This run uses the ASAP7 PDK with modified .lib files. The gates' delay, capacitance and power values were changed, so the results differ from those of the original ASAP7. The other PDK files (.lef, .gds, wire RC) are unchanged.

--- src/rtl/sim_run_monitor.sv ---
// sim_run_monitor
//   Run controller and end-of-test monitor for the RV32I cores. It holds the
//   core in reset for RESET_CYCLES cycles after the system reset is released.
//   It then counts run cycles and retired instructions. The run finishes on a
//   valid store to TOHOST_ADDR (bit 0 set) or when MAX_CYCLES run cycles have
//   elapsed.
//
// Ports
//   clk          system clock, rising edge
//   reset        synchronous active-high reset
//   mem_we       core data-memory write enable
//   mem_addr     core data-memory address
//   mem_wdata    core data-memory write data
//   retire       one pulse per retired instruction
//   core_reset   reset driven into the core (high in HOLD and DONE)
//   running      high in RUN
//   done         sticky finish flag
//   pass         finished with exit code 0
//   timeout      finished by cycle timeout
//   exit_code    mem_wdata[31:1] of the terminating write
//   cycle_cnt    RUN cycles elapsed (saturating)
//   instret_cnt  retire pulses seen in RUN (saturating)
module sim_run_monitor #(
  parameter int          RESET_CYCLES = 2,
  parameter int          MAX_CYCLES   = 21,
  parameter logic [31:0] TOHOST_ADDR  = 32'h0000_0100,
  parameter int          CNT_W        = 32
) (
  input  logic             clk,
  input  logic             reset,
  input  logic             mem_we,
  input  logic [31:0]      mem_addr,
  input  logic [31:0]      mem_wdata,
  input  logic             retire,
  output logic             core_reset,
  output logic             running,
  output logic             done,
  output logic             pass,
  output logic             timeout,
  output logic [30:0]      exit_code,
  output logic [CNT_W-1:0] cycle_cnt,
  output logic [CNT_W-1:0] instret_cnt
);

  localparam int HOLD_W = (RESET_CYCLES > 1) ? $clog2(RESET_CYCLES + 1) : 1;
  localparam logic [HOLD_W-1:0] HOLD_LAST  = HOLD_W'(RESET_CYCLES - 1);
  localparam logic [CNT_W-1:0]  CYCLE_LAST = CNT_W'(MAX_CYCLES - 1);

  typedef enum logic [1:0] {
    HOLD = 2'd0,
    RUN  = 2'd1,
    DONE = 2'd2
  } state_t;

  state_t            state, state_next;
  logic [HOLD_W-1:0] hold_cnt, hold_cnt_next;
  logic              done_next, pass_next, timeout_next;
  logic [30:0]       exit_code_next;
  logic [CNT_W-1:0]  cycle_cnt_next, instret_cnt_next;
  logic              tohost_hit;

  assign tohost_hit = mem_we && (mem_addr == TOHOST_ADDR) && mem_wdata[0];

  always_comb begin
    state_next       = state;
    hold_cnt_next    = hold_cnt;
    done_next        = done;
    pass_next        = pass;
    timeout_next     = timeout;
    exit_code_next   = exit_code;
    cycle_cnt_next   = cycle_cnt;
    instret_cnt_next = instret_cnt;
    case (state)
      HOLD: begin
        hold_cnt_next = hold_cnt + 1'b1;
        if (hold_cnt == HOLD_LAST) begin
          state_next = RUN;
        end
      end
      RUN: begin
        // Counters advance on the terminating edge as well.
        if (cycle_cnt != {CNT_W{1'b1}}) begin
          cycle_cnt_next = cycle_cnt + 1'b1;
        end
        if (retire && (instret_cnt != {CNT_W{1'b1}})) begin
          instret_cnt_next = instret_cnt + 1'b1;
        end
        // A tohost write on the timeout edge takes priority.
        if (tohost_hit) begin
          state_next     = DONE;
          done_next      = 1'b1;
          exit_code_next = mem_wdata[31:1];
          pass_next      = (mem_wdata[31:1] == 31'd0);
        end else if ((MAX_CYCLES != 0) && (cycle_cnt == CYCLE_LAST)) begin
          state_next   = DONE;
          done_next    = 1'b1;
          timeout_next = 1'b1;
          pass_next    = 1'b0;
        end
      end
      default: begin
        state_next = DONE;
      end
    endcase
  end

  always_ff @(posedge clk) begin
    if (reset) begin
      state       <= HOLD;
      hold_cnt    <= '0;
      core_reset  <= 1'b1;
      running     <= 1'b0;
      done        <= 1'b0;
      pass        <= 1'b0;
      timeout     <= 1'b0;
      exit_code   <= '0;
      cycle_cnt   <= '0;
      instret_cnt <= '0;
    end else begin
      state       <= state_next;
      hold_cnt    <= hold_cnt_next;
      // Registered from the next state so these track the FSM with no lag.
      core_reset  <= (state_next != RUN);
      running     <= (state_next == RUN);
      done        <= done_next;
      pass        <= pass_next;
      timeout     <= timeout_next;
      exit_code   <= exit_code_next;
      cycle_cnt   <= cycle_cnt_next;
      instret_cnt <= instret_cnt_next;
    end
  end

endmodule

--- config.mk ---
export PLATFORM = asap7
export DESIGN_NAME = sim_run_monitor
export DESIGN_NICKNAME = d
export VERILOG_FILES = /design/src/rtl/sim_run_monitor.sv
export SDC_FILE = /design/constraint.sdc
export NUM_CORES = 1
export LEC_CHECK = 0
export ABC_AREA = 1
export BC_NLDM_LIB_FILES = /design/modified/asap7sc7p5t_AO_RVT_FF_nldm_211120.lib /design/modified/asap7sc7p5t_INVBUF_RVT_FF_nldm_220122.lib /design/modified/asap7sc7p5t_OA_RVT_FF_nldm_211120.lib /design/modified/asap7sc7p5t_SIMPLE_RVT_FF_nldm_211120.lib /design/modified/asap7sc7p5t_SEQ_RVT_FF_nldm_220123.lib
export BUFFER_PORTS_ARGS = -buffer_cell BUFx4_ASAP7_75t_R
export CORE_UTILIZATION = 30
export CORNER = BC
export CTS_CLUSTER_DIAMETER = 5
export DETAILED_ROUTE_END_ITERATION = 12
export HOLD_SLACK_MARGIN = 15.0
export SLEW_MARGIN = 5
export SYNTH_ARGS = -nofsm -noshare
export SYNTH_HDL_FRONTEND = slang
export SYNTH_SLANG_ARGS = --single-unit
export TNS_END_PERCENT = 100
--- constraint.sdc ---
# times in ps, capacitances in fF
create_clock -name clk -period 180 [get_ports clk]
set_input_delay 36 -clock clk [delete_from_list [all_inputs] [get_ports clk]]
set_output_delay 36 -clock clk [all_outputs]
set_load 2 [all_outputs]
--- asap7_excerpts/config.mk ---
# Some lines of asap7/config.mk
# A value set with ?= is a default, which the design's own settings replace.
export DONT_USE_CELLS          = *x1p*_ASAP7* *xp*_ASAP7*
export DONT_USE_CELLS          += SDF* ICG*
export IO_PLACER_H             ?= M4
export IO_PLACER_V             ?= M5
export PLACE_DENSITY ?= 0.60
export MIN_ROUTING_LAYER       ?= M2
export MIN_CLK_ROUTING_LAYER   ?= M4
export MAX_ROUTING_LAYER       ?= M7
--- asap7_excerpts/tech.lef ---
# Some lines of asap7/lef/asap7_tech_1x_201209.lef
LAYER M1
  TYPE ROUTING ;
  DIRECTION VERTICAL ;
  PITCH 0.036 ;
  WIDTH 0.018 ;
END M1
LAYER M2
  TYPE ROUTING ;
  DIRECTION HORIZONTAL ;
  WIDTH 0.018 ;
  PITCH 0.045 0.036 ;
END M2
LAYER M3
  TYPE ROUTING ;
  DIRECTION VERTICAL ;
  PITCH 0.036 ;
  WIDTH 0.018 ;
END M3
LAYER M4
  TYPE ROUTING ;
  DIRECTION HORIZONTAL ;
  PITCH 0.048 ;
  WIDTH 0.024 ;
END M4
LAYER M5
  TYPE ROUTING ;
  DIRECTION VERTICAL ;
  PITCH 0.048 ;
  WIDTH 0.024 ;
END M5
LAYER M6
  TYPE ROUTING ;
  DIRECTION HORIZONTAL ;
  PITCH 0.064 ;
  WIDTH 0.032 ;
END M6
LAYER M7
  TYPE ROUTING ;
  DIRECTION VERTICAL ;
  PITCH 0.064 ;
  WIDTH 0.032 ;
  TYPE ROUTING ;
  DIRECTION VERTICAL ;
END M7
# Some lines of asap7/lef/asap7sc7p5t_28_R_1x_220121a.lef
SITE asap7sc7p5t
  CLASS CORE ;
  SIZE 0.054 BY 0.270 ;
END asap7sc7p5t
--- asap7_excerpts/setRC.tcl ---
# Some lines of asap7/setRC.tcl
# kohm/um and fF/um, for estimates until the routed wires are extracted.
set_layer_rc -layer M2 -resistance 4.62311E-02 -capacitance 1.84542E-01
set_layer_rc -layer M3 -resistance 3.63251E-02 -capacitance 1.53955E-01
set_layer_rc -layer M4 -resistance 2.03083E-02 -capacitance 1.89434E-01
set_layer_rc -layer M5 -resistance 1.93005E-02 -capacitance 1.71593E-01
set_layer_rc -layer M6 -resistance 1.18619E-02 -capacitance 1.76146E-01
set_layer_rc -layer M7 -resistance 1.25311E-02 -capacitance 1.47030E-01
set_wire_rc -signal -resistance 3.23151E-02 -capacitance 1.73323E-01
set_wire_rc -clock -resistance 5.13971E-02 -capacitance 1.44549E-01
--- asap7_excerpts/modified/cells.lib ---
/* modified .lib (not the original values) */
/* An excerpt, not the whole library; the values are the modified ones that the flow read. Cells:
   for some kinds of gate, the type with the most instances after synthesis (run 1). Some cells of
   the worst setup path after synthesis (run 1) are included. Delay tables are given for some arcs
   of that path, cut to the rows and columns near its slews and loads. Further tables are examples,
   with their first few index points only. All files have the units and conditions of the first.
   Everything else is left out. */
/* /design/modified/asap7sc7p5t_AO_RVT_FF_nldm_211120.lib (modified) */
library (asap7sc7p5t_AO_RVT_FF_nldm_211120) {
  delay_model : table_lookup;
  capacitive_load_unit (1,ff);
  leakage_power_unit : "1pW";
  time_unit : "1ps";
  voltage_unit : "1V";
  input_threshold_pct_fall : 50;
  input_threshold_pct_rise : 50;
  nom_voltage : 0.77;
  output_threshold_pct_fall : 50;
  output_threshold_pct_rise : 50;
  slew_lower_threshold_pct_fall : 10;
  slew_lower_threshold_pct_rise : 10;
  slew_upper_threshold_pct_fall : 90;
  slew_upper_threshold_pct_rise : 90;
  lu_table_template (delay_template_7x7_x1) {
    variable_1 : input_net_transition;
    variable_2 : total_output_net_capacitance;
  }
  cell (AOI21x1_ASAP7_75t_R) {
    area : 0.11664;
    leakage_power () {
      value : 83.2164;
    }
    pin (Y) {
      direction : output;
      function : "(!A1 * !B) + (!A2 * !B)";
      timing () {
        related_pin : "A1";
        timing_sense : negative_unate;
        timing_type : combinational;
        cell_rise (delay_template_7x7_x1) {
          index_1 ("5, 10");
          index_2 ("0.36, 0.72, 1.44");
          values ( \
            "4.83419, 5.67354, 7.27279", \
            "5.59576, 6.52886, 8.15581" \
          );
        }
      }
    }
    pin (A1) {
      direction : input;
      capacitance : 1.33897;
      rise_capacitance : 1.32114;
      fall_capacitance : 1.33897;
    }
    pin (A2) {
      direction : input;
      capacitance : 1.17695;
      rise_capacitance : 1.17595;
      fall_capacitance : 1.17695;
    }
    pin (B) {
      direction : input;
      capacitance : 1.34095;
      rise_capacitance : 1.34095;
      fall_capacitance : 1.33826;
    }
  }
}
/* /design/modified/asap7sc7p5t_INVBUF_RVT_FF_nldm_220122.lib (modified) */
library (asap7sc7p5t_INVBUF_RVT_FF_nldm_211120) {
  lu_table_template (delay_template_7x7_x1) {
    variable_1 : input_net_transition;
    variable_2 : total_output_net_capacitance;
  }
  cell (BUFx12f_ASAP7_75t_R) {
    area : 0.26244;
    pin (Y) {
      direction : output;
      function : "A";
      timing () {
        related_pin : "A";
        timing_sense : positive_unate;
        timing_type : combinational;
        cell_rise (delay_template_7x7_x1) {
          index_1 ("5, 10, 20");
          index_2 ("5.76, 11.52, 23.04, 46.08");
          values ( \
            "9.06252, 10.4943, 12.9697, 17.4736", \
            "10.2334, 11.662, 14.1353, 18.6436", \
            "12.1493, 13.5944, 16.0781, 20.5965" \
          );
        }
      }
    }
    pin (A) {
      direction : input;
      capacitance : 3.43431;
      rise_capacitance : 3.43431;
      fall_capacitance : 3.42792;
    }
  }
  cell (BUFx2_ASAP7_75t_R) {
    area : 0.0729;
    leakage_power () {
      value : 176.567;
    }
    pin (Y) {
      direction : output;
      function : "A";
    }
    pin (A) {
      direction : input;
      capacitance : 0.761695;
      rise_capacitance : 0.761695;
      fall_capacitance : 0.761252;
    }
  }
  cell (INVx1_ASAP7_75t_R) {
    area : 0.04374;
    leakage_power () {
      value : 40.1179;
    }
    pin (Y) {
      direction : output;
      function : "!A";
    }
    pin (A) {
      direction : input;
      capacitance : 0.731576;
      rise_capacitance : 0.731535;
      fall_capacitance : 0.731576;
    }
  }
  cell (INVx4_ASAP7_75t_R) {
    area : 0.08748;
    pin (Y) {
      direction : output;
      function : "!A";
      timing () {
        related_pin : "A";
        timing_sense : negative_unate;
        timing_type : combinational;
        cell_fall (delay_template_7x7_x1) {
          index_1 ("20, 40, 80");
          index_2 ("5.76, 11.52");
          values ( \
            "7.9555, 11.4239", \
            "10.1786, 14.8074", \
            "12.8439, 18.9697" \
          );
        }
      }
    }
    pin (A) {
      direction : input;
      capacitance : 2.77483;
      rise_capacitance : 2.77483;
      fall_capacitance : 2.77088;
    }
  }
}
/* /design/modified/asap7sc7p5t_OA_RVT_FF_nldm_211120.lib (modified) */
library (asap7sc7p5t_OA_RVT_FF_nldm_211120) {
  lu_table_template (delay_template_7x7_x1) {
    variable_1 : input_net_transition;
    variable_2 : total_output_net_capacitance;
  }
  cell (OAI21x1_ASAP7_75t_R) {
    area : 0.11664;
    leakage_power () {
      value : 195.054;
    }
    pin (Y) {
      direction : output;
      function : "(!A1 * !A2) + (!B)";
      timing () {
        related_pin : "A1";
        timing_sense : negative_unate;
        timing_type : combinational;
        cell_rise (delay_template_7x7_x1) {
          index_1 ("5, 10, 20");
          index_2 ("0.72, 1.44");
          values ( \
            "6.78545, 8.49064", \
            "8.12527, 9.80371", \
            "10.3613, 12.4373" \
          );
        }
      }
    }
    pin (A1) {
      direction : input;
      capacitance : 1.74729;
      rise_capacitance : 1.74729;
      fall_capacitance : 1.72714;
    }
    pin (A2) {
      direction : input;
      capacitance : 1.52128;
      rise_capacitance : 1.51943;
      fall_capacitance : 1.52128;
    }
    pin (B) {
      direction : input;
      capacitance : 1.94423;
      rise_capacitance : 1.94336;
      fall_capacitance : 1.94423;
    }
  }
}
/* /design/modified/asap7sc7p5t_SIMPLE_RVT_FF_nldm_211120.lib (modified) */
library (asap7sc7p5t_SIMPLE_RVT_FF_nldm_250407) {
  lu_table_template (delay_template_7x7) {
    variable_1 : input_net_transition;
    variable_2 : total_output_net_capacitance;
  }
  power_lut_template (power_template_7x7) {
    variable_1 : input_transition_time;
    variable_2 : total_output_net_capacitance;
  }
  cell (AND2x4_ASAP7_75t_R) {
    area : 0.1458;
    pin (Y) {
      direction : output;
      function : "(A * B)";
      timing () {
        related_pin : "A";
        timing_sense : positive_unate;
        timing_type : combinational;
        cell_fall (delay_template_7x7) {
          index_1 ("5, 10");
          index_2 ("2.88, 5.76, 11.52");
          values ( \
            "13.1301, 15.1828, 18.6942", \
            "14.6928, 16.7458, 20.2593" \
          );
        }
      }
    }
    pin (A) {
      direction : input;
      capacitance : 1.48934;
      rise_capacitance : 1.48934;
      fall_capacitance : 1.4595;
    }
    pin (B) {
      direction : input;
      capacitance : 1.43524;
      rise_capacitance : 1.43269;
      fall_capacitance : 1.43524;
    }
  }
  cell (AND3x1_ASAP7_75t_R) {
    area : 0.08748;
    cell_leakage_power : 123.161;
    leakage_power () {
      value : 123.161;
    }
    pin (Y) {
      direction : output;
      function : "(A * B * C)";
    }
    pin (A) {
      direction : input;
      capacitance : 0.862385;
      rise_capacitance : 0.861197;
      fall_capacitance : 0.862385;
    }
    pin (B) {
      direction : input;
      capacitance : 0.80843;
      rise_capacitance : 0.80843;
      fall_capacitance : 0.793684;
    }
    pin (C) {
      direction : input;
      capacitance : 0.85195;
      rise_capacitance : 0.85195;
      fall_capacitance : 0.836191;
    }
  }
  cell (NAND2x1_ASAP7_75t_R) {
    area : 0.08748;
    cell_leakage_power : 92.0087;
    leakage_power () {
      value : 92.0087;
    }
    pin (Y) {
      direction : output;
      function : "(!A) + (!B)";
      internal_power () {
        related_pin : "B";
        rise_power (power_template_7x7) {
          index_1 ("5, 10");
          index_2 ("0.72, 1.44");
          values ( \
            "0.391078, 0.427575", \
            "0.356686, 0.388351" \
          );
        }
      }
    }
    pin (A) {
      direction : input;
      capacitance : 1.24083;
      rise_capacitance : 1.24083;
      fall_capacitance : 1.20211;
    }
    pin (B) {
      direction : input;
      capacitance : 1.24263;
      rise_capacitance : 1.24078;
      fall_capacitance : 1.24263;
    }
  }
  cell (NAND2x2_ASAP7_75t_R) {
    area : 0.1458;
    pin (Y) {
      direction : output;
      function : "(!A) + (!B)";
      timing () {
        related_pin : "B";
        timing_sense : negative_unate;
        timing_type : combinational;
        cell_rise (delay_template_7x7) {
          index_1 ("10, 20");
          index_2 ("1.44, 2.88, 5.76, 11.52");
          values ( \
            "4.35763, 5.52305, 7.72833, 12.0108", \
            "5.59366, 7.13064, 9.5799, 13.8765" \
          );
        }
      }
    }
    pin (A) {
      direction : input;
      capacitance : 2.41395;
      rise_capacitance : 2.41395;
      fall_capacitance : 2.34162;
    }
    pin (B) {
      direction : input;
      capacitance : 2.55502;
      rise_capacitance : 2.55064;
      fall_capacitance : 2.55502;
    }
  }
  cell (NOR2x1_ASAP7_75t_R) {
    area : 0.08748;
    cell_leakage_power : 52.2951;
    leakage_power () {
      value : 52.2951;
    }
    pin (Y) {
      direction : output;
      function : "(!A * !B)";
      internal_power () {
        related_pin : "B";
        rise_power (power_template_7x7) {
          index_1 ("5, 10");
          index_2 ("0.72, 1.44");
          values ( \
            "1.1131, 1.13883", \
            "1.0845, 1.10584" \
          );
        }
      }
    }
    pin (A) {
      direction : input;
      capacitance : 1.25286;
      rise_capacitance : 1.21066;
      fall_capacitance : 1.25286;
    }
    pin (B) {
      direction : input;
      capacitance : 1.26982;
      rise_capacitance : 1.26982;
      fall_capacitance : 1.26756;
    }
  }
  cell (NOR2x2_ASAP7_75t_R) {
    area : 0.1458;
    pin (Y) {
      direction : output;
      function : "(!A * !B)";
      timing () {
        related_pin : "A";
        timing_sense : negative_unate;
        timing_type : combinational;
        cell_fall (delay_template_7x7) {
          index_1 ("5, 10");
          index_2 ("5.76, 11.52, 23.04");
          values ( \
            "7.19481, 11.1988, 19.1373", \
            "8.11079, 12.1269, 20.0842" \
          );
        }
      }
      timing () {
        related_pin : "B";
        timing_sense : negative_unate;
        timing_type : combinational;
        cell_fall (delay_template_7x7) {
          index_1 ("5, 10, 20");
          index_2 ("1.44, 2.88, 5.76");
          values ( \
            "3.4622, 4.54773, 6.60363", \
            "4.25217, 5.42017, 7.49996", \
            "5.27164, 6.81627, 9.29061" \
          );
        }
      }
    }
    pin (A) {
      direction : input;
      capacitance : 2.42456;
      rise_capacitance : 2.3446;
      fall_capacitance : 2.42456;
    }
    pin (B) {
      direction : input;
      capacitance : 2.56057;
      rise_capacitance : 2.56057;
      fall_capacitance : 2.55571;
    }
  }
  cell (OR4x1_ASAP7_75t_R) {
    area : 0.10206;
    cell_leakage_power : 136.58;
    leakage_power () {
      value : 136.58;
    }
    pin (Y) {
      direction : output;
      function : "(A) + (B) + (C) + (D)";
      timing () {
        related_pin : "A";
        timing_sense : positive_unate;
        timing_type : combinational;
        cell_rise (delay_template_7x7) {
          index_1 ("5, 10");
          index_2 ("0.72, 1.44, 2.88");
          values ( \
            "8.05528, 9.71848, 12.8377", \
            "9.20624, 10.8714, 13.9998" \
          );
        }
      }
    }
    pin (A) {
      direction : input;
      capacitance : 0.827732;
      rise_capacitance : 0.827732;
      fall_capacitance : 0.825779;
    }
    pin (B) {
      direction : input;
      capacitance : 0.773193;
      rise_capacitance : 0.758701;
      fall_capacitance : 0.773193;
    }
    pin (C) {
      direction : input;
      capacitance : 0.771541;
      rise_capacitance : 0.755579;
      fall_capacitance : 0.771541;
    }
    pin (D) {
      direction : input;
      capacitance : 0.794358;
      rise_capacitance : 0.777004;
      fall_capacitance : 0.794358;
    }
  }
  cell (XOR2x2_ASAP7_75t_R) {
    area : 0.16038;
    cell_leakage_power : 167.183;
    leakage_power () {
      value : 167.183;
    }
    pin (Y) {
      direction : output;
      function : "(A * !B) + (!A * B)";
      timing () {
        related_pin : "A";
        timing_sense : non_unate;
        timing_type : combinational;
        cell_rise (delay_template_7x7) {
          index_1 ("5, 10");
          index_2 ("1.44, 2.88");
          values ( \
            "18.3073, 20.3562", \
            "19.4702, 21.5224" \
          );
        }
      }
    }
    pin (A) {
      direction : input;
      capacitance : 1.08545;
      rise_capacitance : 1.0014;
      fall_capacitance : 1.08545;
    }
    pin (B) {
      direction : input;
      capacitance : 1.1791;
      rise_capacitance : 1.1791;
      fall_capacitance : 1.17197;
    }
  }
}
/* /design/modified/asap7sc7p5t_SEQ_RVT_FF_nldm_220123.lib (modified) */
library (asap7sc7p5t_SEQ_RVT_FF_nldm_220123) {
  lu_table_template (delay_template_7x7) {
    variable_1 : input_net_transition;
    variable_2 : total_output_net_capacitance;
  }
  power_lut_template (passive_power_template_7x1) {
    variable_1 : input_transition_time;
  }
  cell (DFFHQNx1_ASAP7_75t_R) {
    area : 0.2916;
    leakage_power () {
      value : 186.866;
    }
    pin (QN) {
      direction : output;
      function : "IQN";
      timing () {
        related_pin : "CLK";
        timing_sense : non_unate;
        timing_type : rising_edge;
        cell_rise (delay_template_7x7) {
          index_1 ("5, 10, 20");
          index_2 ("1.44, 2.88, 5.76");
          values ( \
            "28.5564, 32.7503, 39.7701", \
            "29.7369, 33.9356, 40.9712", \
            "31.7433, 35.9364, 42.9574" \
          );
        }
      }
    }
    pin (CLK) {
      direction : input;
      capacitance : 0.662953;
      rise_capacitance : 0.65716;
      fall_capacitance : 0.662953;
      internal_power () {
        when : "(!D * !QN)";
        fall_power (passive_power_template_7x1) {
          index_1 ("5, 10");
          values ( \
            "0.927021, 0.919538" \
          );
        }
      }
    }
    pin (D) {
      direction : input;
      capacitance : 0.789114;
      rise_capacitance : 0.789114;
      fall_capacitance : 0.786455;
    }
    ff (IQN,IQNN) {
      clocked_on : "CLK";
      next_state : "!D";
    }
  }
}
# results with the modified .lib
## Use of the excerpt's cells after synthesis (run 1)

Cells by type:

| cell | count | area of all instances (um2) |
|---|---|---|
| NOR2x1 | 152 | 13.297 |
| INVx1 | 137 | 5.992 |
| NAND2x1 | 114 | 9.973 |
| DFFHQNx1 | 103 | 30.035 |
| AOI21x1 | 66 | 7.698 |
| OAI21x1 | 40 | 4.666 |
| NAND2x2 | 14 | 2.041 |
| NOR2x2 | 14 | 2.041 |
| AND3x1 | 12 | 1.050 |
| BUFx2 | 11 | 0.802 |
| XOR2x2 | 9 | 1.443 |
| OR4x1 | 6 | 0.612 |
| INVx4 | 3 | 0.262 |
| BUFx12f | 1 | 0.262 |
| AND2x4 | 1 | 0.146 |
| other types (18) | 124 | 16.096 |
| total | 807 | 96.418 |

## Slew, load and delay along the worst setup path after synthesis (run 1)

OpenSTA, ideal clock, no wires.

| start of the path | value |
|---|---|
| kind | register -> register |
| launch clock arrival | 0.0 ps |

Arcs:

| cell | arc | edge in and out | slew at the input (ps) | output load (fF) | arc delay (ps) | output arrival (ps) |
|---|---|---|---|---|---|---|
| DFFHQNx1 | CLK -> QN | rise -> rise | 0.0 | 5.19 | 37.2 | 37.2 |
| INVx4 | A -> Y | rise -> fall | 29.9 | 8.54 | 11.0 | 48.2 |
| NAND2x2 | B -> Y | fall -> rise | 13.8 | 3.56 | 6.7 | 54.9 |
| NOR2x2 | A -> Y | rise -> fall | 9.2 | 6.52 | 8.5 | 63.4 |
| NAND2x2 | B -> Y | fall -> rise | 12.2 | 4.21 | 6.9 | 70.3 |
| NOR2x2 | B -> Y | rise -> fall | 10.8 | 5.63 | 7.5 | 77.8 |
| NAND2x2 | B -> Y | fall -> rise | 13.1 | 3.59 | 6.6 | 84.4 |
| NOR2x2 | A -> Y | rise -> fall | 9.2 | 10.33 | 11.2 | 95.6 |
| NOR2x2 | B -> Y | fall -> rise | 17.7 | 5.19 | 8.8 | 104.4 |
| BUFx12f | A -> Y | rise -> rise | 12.4 | 14.01 | 12.7 | 117.1 |
| NAND2x2 | B -> Y | rise -> fall | 9.2 | 5.26 | 5.7 | 122.8 |
| AND2x4 | A -> Y | fall -> fall | 8.8 | 2.56 | 14.1 | 136.9 |
| NOR2x2 | B -> Y | fall -> rise | 6.4 | 0.79 | 3.3 | 140.2 |

| end of the path | value |
|---|---|
| arrival time | 140.2 ps |
| required time | 168.6 ps |
| slack | 28.4 ps |

# results with the modified .lib
==> results of run 1 <==
## cell families after synthesis
| group | after synthesis | synth area share |
|---|---|---|
| AOI/OAI and AO/OA | 121 | 0.148 |
| xor gates and xnor gates | 11 | 0.0184 |
| buffers and inverters | 182 | 0.102 |
| DFF | 103 | 0.312 |
| and+or+nand+nor | 390 | 0.421 |
## critical path, cell delays in order, from the launching register on
cell      delay, ps
DFFHQNx1         45
INVx4            11
NAND2x2           7
NOR2x1            7
NAND2x2           7
NOR3x2           11
NAND2x2           7
NOR2x2           11
NOR2x2           28
NAND2x1           7
AOI21x1           7
## synth_stat cells (2+ instances only)
master	n
OAI21x1	40
OA21x2	2
INVx2	13
NAND2x2	14
AND2x2	9
BUFx2	11
NAND2x1	114
AND4x1	5
INVx3	8
AOI211x1	6
INVx1	137
BUFx3	3
INVx4	3
AOI21x1	66
NOR2x1	152
BUFx6f	6
AND3x1	12
XOR2x2	9
AO21x1	7
OR3x1	2
NAND3x1	28
NOR2x2	14
OR4x1	6
OR2x2	2
NOR3x1	28
DFFHQNx1	103
## metal layers
layer,track usage,part of all wire
M6,0,0
M5,0.0172,0.039
M2,0.145,0.42
M4,0.0378,0.12
M3,0.115,0.43
M7,0,0
## where the power goes
part | switching, uW | internal, uW
Clock | 431 | 369
Combinational | 181 | 256
Sequential | 16.8 | 1120
## sequential cells by signal (all words and copies together) (netlist names)
name / cells
pass: 1
exit_code: 31
cycle_cnt: 32
state: 2
timeout: 1
hold_cnt: 2
core_reset: 1
done: 1
instret_cnt: 32
## how the worst max path moves through the flow
stage | depth (start not counted) | to | slack, ps
finish | 10 | cycle_cnt[1] | 9
global route | 10 | cycle_cnt[1] | 1
CTS | 10 | cycle_cnt[1] | 15
detailed placement | 10 | cycle_cnt[2] | 16
global placement | 10 | cycle_cnt[2] | 18
floorplan | 12 | instret_cnt[8] | 28
## what timing repair did
item / in CTS / in global routing
gates resized for setup: 0 / 0
setup endpoints to repair: 0 / 0
endpoints found under the hold margin: 32 / 1
hold buffers: 59 / 1
## cell type report
cell class / count / area [um2]
clock buffer: 10 / 1.24
inverter: 161 / 7.61
clock inverter: 6 / 1.63
timing repair buffer: 244 / 23.4
tap: 132 / 3.85
fill: 1582 / 194
sequential: 103 / 30.0
multi-input combinational: 522 / 56.6
## per-stage QoR
step	worst slack, ps	hold WS (ps)
global route	1.16	15.6
CTS	15.1	15.1
floorplan	28.4	27.6
global placement	18.3	28.5
detailed placement	16.4	28.5
finish	9.12	16.4
==> impl_metrics.csv, run 1 <==
group,metric,value,unit
global_routing,grt_pass1_vias,6813,
clock_tree,clockBufferDepth,2,
sta,max_freq,5850,MHz
route,route.m4.wl,232,um
pwr,power,2370,uW
synthesis,ys_types,33,
clock_tree,numCtsBuffers,9,
synthesis,avgSynthCellArea,0.119,um2
route,finalWirelength,2020,um
setup_path,cp-startpoint,"cycle_cnt[17]",
setup_path,r2r_slack,9,ps
hold_path,holdPathStages,4,
synthesis,synth_area_leaders,"DFFHQNx1 31%, NOR2x1 14%, NAND2x1 10%",
die,die_area,397,um2
synthesis,synth_area,96.4,um2
placed_design,dp_cells,1102,
cells_and_area,final_nets,1109,
die,io_pins,168,
clock_tree,clk_latency,46,ps
cells_and_area,area_growth,29.0,%
hold_path,min-delay-start,"mem_wdata[1]",
sta,report.final.slew_viol_count,0,
pwr,p_leak,0.117,uW
cells_and_area,final_area,124,um2
global_routing,grt_pass1_wl,3260,um
route,final_antenna_net_count,0,
synthesis,yosysSeqAreaShare,0.312,
sta,finalCritPeriodShare,0.949,
synthesis,synth_seq_cells,103,
placed_design,port_buffers,167,
setup_path,worstSetupPathType,"register to register",
clock_tree,cts_sinks,103,
cells_and_area,drive_gt1_frac,0.325,
setup_path,ff2ff_path_depth,10,
placed_design,dpl-instance-area,117,um2
sta,finalHoldViolations,0,
route,drt-m2-wl,837,um
setup_path,cp_max_fo,23,
synthesis,ys.flop_type,"DFFHQNx1",
clock_tree,cts_tree,"done",
sta,fin_crit,171,ps
cells_and_area,layout_common_cells,"176 x BUFx4, 152 x NOR2x1, 136 x INVx1, 114 x NAND2x1, 103 x DFFHQNx1",
die,initial_utilization,0.303,
sta,fin_skew,7.29,ps
clock_tree,cts_max_level,3,
setup_path,cp.arrival,204,ps
die,fp.dieW,19.9,um
route,wl_per_cell,1.71,um
synthesis,synth.net_count,875,
placed_design,globalplace.congestion,0.540,
synthesis,async_flop_share,0,
setup_path,worstReg2RegEnd,"cycle_cnt[1]",
sta,rsz0062_at_grt,"no",
synthesis,yosys.area.top_type,"DFFHQNx1",
synthesis,synth_top_area_frac,0.312,
setup_path,cp-start-kind,"register",
clock_tree,path_clk_slew,27,ps
route,avgViaCountPerCell,5.87,
route,vias,6916,
clock_tree,cts_root_buffer,"BUFx4",
setup_path,endpoint_kind,"register",
cells_and_area,post-route-util,0.391,
die,core_area,319,um2
cells_and_area,stdcell_count,1178,
cells_and_area,diodes,0,
sta,setup_viol,0,
route,drt_iter0_drc,83,
global_routing,grt_max_degree,34,
die,fp.dieH,19.9,um
placed_design,dp_hpwl,1620,um
hold_path,min_to,"exit_code[0]",
die,fp-row-count,66,
global_routing,grt_usage,0.0641,
pwr,ir_drop,5.81,mV
cells_and_area,mostFrequentLayoutCell,"BUFx4",
synthesis,ys_warn_count,1,
route,dr.pass1.iters,4,
pwr,p_per_area,19100,nW/um2
clock_tree,cts_setup_buffers,0,
sta,tightest_slew,87.0,ps
synthesis,synth_cells,807,
route,wl_m3,866,um
flow_run,cap_violations,0,
outcome,status,"finished clean",
setup_path,rr_startpoint,"cycle_cnt[17]",
sta,slew-limit-headroom,0.728,
route,drc_errors,0,
setup_path,cp_data_required_time,213,ps
sta,final.setup.tns,0,ps
global_routing,grt_overflow,0,
hold_path,hold_class,"input port to register",
No activity file was read; power rests on OpenSTA's default activity.
==> inputs of run 2 (changes only) <==
--- a/config.mk
+++ b/config.mk
@@ -7,7 +7,7 @@
 export LEC_CHECK = 0
 export ABC_AREA = 1
 export BC_NLDM_LIB_FILES = /design/modified/asap7sc7p5t_AO_RVT_FF_nldm_211120.lib /design/modified/asap7sc7p5t_INVBUF_RVT_FF_nldm_220122.lib /design/modified/asap7sc7p5t_OA_RVT_FF_nldm_211120.lib /design/modified/asap7sc7p5t_SIMPLE_RVT_FF_nldm_211120.lib /design/modified/asap7sc7p5t_SEQ_RVT_FF_nldm_220123.lib
-export BUFFER_PORTS_ARGS = -buffer_cell BUFx4_ASAP7_75t_R
+export BUFFER_PORTS_ARGS = -buffer_cell BUFx2_ASAP7_75t_R
 export CORE_UTILIZATION = 30
 export CORNER = BC
 export CTS_CLUSTER_DIAMETER = 5
# results with the modified .lib
==> impl_metrics.csv, run 2 (same netlist as run 1, synthesis figures left out) <==
group,metric,value,unit
die,fp-row-count,66,
clock_tree,cts_setup_buffers,0,
pwr,p_comb_frac,0.170,
global_routing,grt_overflow,0,
sta,rsz0062_at_grt,"no",
sta,max_freq,6040,MHz
cells_and_area,drive_gt1_frac,0.326,
route,wl_per_cell,1.71,um
outcome,status,"finished clean",
cells_and_area,reg_top3,"cycle_cnt: 32 flops, instret_cnt: 32 flops, exit_code: 31 flops",
global_routing,grt_pass1_wl,3230,um
cells_and_area,mostFrequentLayoutCell,"BUFx2",
flow_run,cap_violations,0,
sta,report.final.slew_viol_count,0,
setup_path,cp_data_required_time,214,ps
setup_path,crit_chain,"AND2x2, INVx2, NOR2x2, BUFx6f, OAI21x1, AOI21x1",
route,route.m4.wl,232,um
route,dr.pass1.iters,4,
die,initial_utilization,0.303,
setup_path,endpoint_kind,"register",
setup_path,ff2ff_path_depth,6,
sta,final.setup.tns,0,ps
sta,fin_skew,5.15,ps
global_routing,grt_max_degree,34,
cells_and_area,final_nets,1111,
pwr,p_int,1750,uW
sta,finalHoldViolations,0,
sta,slew-limit-headroom,0.724,
die,fp.dieW,19.9,um
route,final_antenna_net_count,0,
global_routing,grt_pass1_vias,6767,
sta,hold_ws,20.3,ps
global_routing,grt_usage,0.0634,
placed_design,globalplace.congestion,0.548,
clock_tree,clk_latency,43,ps
pwr,p_per_area,19600,nW/um2
pwr,share_seq_of_total_power,0.486,
sta,fin_crit,166,ps
pwr,ir_drop,7.35,mV
clock_tree,cts_sinks,103,
sta,tightest_slew,88.2,ps
die,die_area,397,um2
route,finalWirelength,2010,um
die,core_area,319,um2
die,fp.dieH,19.9,um
pwr,switching_share,0.248,
sta,finalCritPeriodShare,0.920,
pwr,p_leak,0.105,uW
placed_design,port_buffers,167,
sta,setup_viol,0,
pwr,switching_power,579,uW
route,vias,6842,
route,drc_errors,0,
placed_design,dp_hpwl,1620,um
die,io_pins,168,
clock_tree,clockBufferDepth,2,
clock_tree,path_clk_slew,22,ps
clock_tree,cts_tree,"done",
hold_path,hold_class,"input port to register",
route,drt_iter0_drc,102,
cells_and_area,diodes,0,
clock_tree,numCtsBuffers,9,
setup_path,cp_max_fo,21,
clock_tree,cts_root_buffer,"BUFx4",
cells_and_area,layout_common_cells,"228 x BUFx2, 152 x NOR2x1, 136 x INVx1, 114 x NAND2x1, 103 x DFFHQNx1",
clock_tree,cts_max_level,3,
pwr,power,2330,uW
hold_path,holdPathStages,5,
route,avgViaCountPerCell,5.80,
route,drt-m2-wl,852,um
pwr,power.share.clock,0.344,
setup_path,cpPeakStageDelay,41,ps
setup_path,cp.arrival,200,ps
cells_and_area,area_growth,23.2,%
setup_path,cp_slowest_cell,"DFFHQNx1",
setup_path,worstSetupPathType,"register to register",
route,wl_m3,848,um
setup_path,cp-start-kind,"register",
## run 2: final timing paths
path,endpoint,start,slack [ps]
min reg2reg,done,done,29
max,exit_code[11],state[1],14
max reg2reg,exit_code[11],state[1],14
min,exit_code[10],mem_wdata[11],20
## run 2: through the flow
step,util,instances,area [um2],setup WS [ps]
after global placement,0.353,1103,112,21.0
after floorplan,-,807,96.4,28.4
after detailed placement,0.353,1103,112,19.2
final,0.373,1179,119,14.5
after global routing,0.373,1179,119,11.2
after CTS,0.373,1179,119,18.2
## run 2: timing repair
item / 4_1_cts / 5_1_grt
hold endpoints to repair: 32 / 0
hold buffers: 61 / 0
resized for setup: 0 / 0
## run 2: power groups by stage
stage               Combinational [uW]  Clock, uW  Sequential [uW]
CTS                                398        816             1130
floorplan                          252          0             1180
finish                             396        802             1130
global placement                   349          0             1180
detailed placement                 349          0             1180
global route                       410        834             1130
## run 2: per-layer routing
metal,vias up,GRT usage,part of all wire
M1,2931,-,-
M2,3504,0.146,0.42
M7,-,0,0
M4,105,0.0373,0.12
M3,302,0.113,0.42
M5,0,0.0157,0.038
M6,0,0,0
## run 2: cell type report
| cell class | count | area, um2 |
|---|---|---|
| fill | 1591 | 200 |
| tap | 132 | 3.85 |
| multi-input combinational | 522 | 56.6 |
| clock inverter | 4 | 0.525 |
| inverter | 161 | 7.61 |
| sequential | 103 | 30.0 |
| timing repair buffer | 246 | 18.7 |
| clock buffer | 11 | 1.56 |
## run 2: critical path, delay by kind of cell, from the launching register on
family | cells | cell delay [ps]
compound gates | 2 | 21
buf+inv | 2 | 38
flops | 1 | 41
simple gates | 2 | 45
==> inputs of run 3 (changes only) <==
--- a/config.mk
+++ b/config.mk
@@ -12,6 +12,7 @@
 export CORNER = BC
 export CTS_CLUSTER_DIAMETER = 5
 export DETAILED_ROUTE_END_ITERATION = 12
+export GPL_TIMING_DRIVEN = 0
 export HOLD_SLACK_MARGIN = 15.0
 export SLEW_MARGIN = 5
 export SYNTH_ARGS = -nofsm -noshare
# results with the modified .lib
==> impl_metrics.csv, run 3 (same netlist as run 1, synthesis figures left out) <==
group,metric,value,unit
setup_path,worstSetupPathType,"register to register",
die,fp.dieH,19.9,um
sta,final.setup.tns,0,ps
pwr,power,2230,uW
sta,finalHoldViolations,0,
route,wl_per_cell,1.81,um
setup_path,r2r_slack,13,ps
setup_path,cp_data_required_time,216,ps
sta,hold_ws,19.5,ps
pwr,p_int,1610,uW
setup_path,cp_top_family,"simple AND/OR/NAND/NOR gates",
route,final_antenna_net_count,0,
hold_path,holdPathStages,5,
sta,max_freq,6000,MHz
die,core_area,319,um2
cells_and_area,final_nets,1115,
sta,fin_skew,5.42,ps
sta,finalCritPeriodShare,0.926,
global_routing,grt_pass1_vias,6906,
clock_tree,ctsResizeCount,0,
die,io_pins,168,
flow_run,cap_violations,0,
setup_path,cp-start-kind,"register",
route,drt-m2-wl,871,um
route,dr.pass1.iters,4,
pwr,ir_drop,7.61,mV
hold_path,hold_class,"input port to register",
pwr,p_comb_frac,0.182,
sta,fin_crit,167,ps
cells_and_area,diodes,0,
clock_tree,numCtsBuffers,9,
sta,tightest_slew,60.2,ps
die,fp.dieW,19.9,um
placed_design,dp_hpwl,1710,um
setup_path,cp.arrival,202,ps
route,drt_iter0_drc,141,
cells_and_area,drive_gt1_frac,0.328,
setup_path,cp_slowest_cell,"DFFHQNx1",
clock_tree,cts_max_level,3,
sta,slew-limit-headroom,0.812,
sta,rsz0062_at_grt,"no",
route,route.m4.wl,233,um
clock_tree,cts_tree,"done",
hold_path,min_to,"exit_code[7]",
global_routing,grt_max_degree,19,
setup_path,cp_max_fo,10,
hold_path,min-delay-start,"mem_wdata[8]",
cells_and_area,stdcell_count,1184,
cells_and_area,fillers,1570,
global_routing,grt_overflow,0,
cells_and_area,post-route-util,0.374,
clock_tree,cts_sinks,103,
pwr,switching_share,0.277,
clock_tree,path_clk_slew,27,ps
global_routing,grt_pass1_wl,3400,um
route,avgViaCountPerCell,5.98,
clock_tree,clk_latency,43,ps
sta,report.final.slew_viol_count,0,
pwr,share_seq_of_total_power,0.509,
placed_design,globalplace.congestion,0.549,
pwr,p_per_area,18700,nW/um2
setup_path,ff2ff_path_depth,10,
die,die_area,397,um2
cells_and_area,area_growth,23.7,%
cells_and_area,layout_common_cells,"240 x BUFx2, 152 x NOR2x1, 137 x INVx1, 114 x NAND2x1, 103 x DFFHQNx1",
cells_and_area,mostFrequentLayoutCell,"BUFx2",
route,drc_errors,0,
setup_path,cpPeakStageDelay,46,ps
global_routing,grt_usage,0.0681,
outcome,status,"finished clean",
setup_path,endpoint_kind,"register",
setup_path,crit_chain,"NOR2x2, NAND2x2, NOR2x2, NAND3x2, NOR2x2, NOR2x2, BUFx12f, NAND2x2, AND2x4, NOR2x2",
route,wl_m3,947,um
die,fp-row-count,66,
pwr,power.share.clock,0.309,
setup_path,path_common_cell,"NOR2x2",
setup_path,rr_startpoint,"instret_cnt[0]",
placed_design,port_buffers,166,
route,finalWirelength,2140,um
cells_and_area,reg_top3,"cycle_cnt: 32 flops, instret_cnt: 32 flops, exit_code: 31 flops",
die,initial_utilization,0.303,
sta,setup_viol,0,
setup_path,crit_buf_inv,1,
pwr,p_leak,0.104,uW
route,vias,7075,
clock_tree,cts_root_buffer,"BUFx4",
setup_path,worstReg2RegEnd,"instret_cnt[8]",
pwr,switching_power,617,uW
placed_design,dp_cells,1105,
clock_tree,clockBufferDepth,2,
-- run 3: through the flow --
stage | area [um2] | worst slack, ps
CTS | 119 | 16.0
floorplan | 96.4 | 28.4
global route | 119 | 7.38
detailed placement | 112 | 16.2
global placement | 112 | 16.0
finish | 119 | 13.4
-- run 3: area by class of cell --
type,count,area (um2),share of cell area
Tap cell,132,3.85,0.0323
Clock buffer,9,0.919,0.00770
Inverter,161,7.60,0.0637
Timing Repair Buffer,229,16.7,0.140
Buffer,21,2.20,0.0185
Clock inverter,7,1.36,0.0114
Sequential cell,103,30.0,0.252
Multi-Input combinational cell,522,56.6,0.475
-- run 3: how the worst max path moves through the flow --
stage | start | endpoint | slack, ps | cells past startpoint
floorplan | instret_cnt[21] | instret_cnt[8] | 28 | 12
global placement | instret_cnt[0] | instret_cnt[8] | 16 | 10
global route | instret_cnt[0] | instret_cnt[8] | 7 | 10
detailed placement | instret_cnt[0] | instret_cnt[8] | 16 | 10
CTS | instret_cnt[0] | instret_cnt[8] | 16 | 10
finish | instret_cnt[0] | instret_cnt[8] | 13 | 10
-- run 3: timing repair --
item | in CTS | in global routing
hold buffers | 63 | 0
setup buffers | 0 | 0
hold endpoints to repair | 35 | 0
-- run 3: per-layer routing --
| layer | up-vias | track usage | part of all wire |
|---|---|---|---|
| M3 | 337 | 0.129 | 0.44 |
| M1 | 2941 | - | - |
| M5 | 0 | 0.0163 | 0.041 |
| M7 | - | 0 | 0 |
| M2 | 3698 | 0.152 | 0.41 |
| M6 | 0 | 0 | 0 |
| M4 | 99 | 0.0362 | 0.11 |
-- run 3: power groups by stage --
| stage | combinational (uW) | clock (uW) | sequential (uW) |
|---|---|---|---|
| 2_1_floorplan | 252 | 0 | 1180 |
| 3_3_place_gp | 356 | 0 | 1180 |
| 3_5_place_dp | 357 | 0 | 1180 |
| 4_1_cts | 407 | 702 | 1130 |
| 5_1_grt | 420 | 722 | 1140 |
| 6_report | 405 | 689 | 1130 |
-- run 3: worst min-delay path, delay by kind of cell --
family,cells,cell delay [ps]
buffers and inverters,4,32
AO/OA/AOI/OAI,1,5
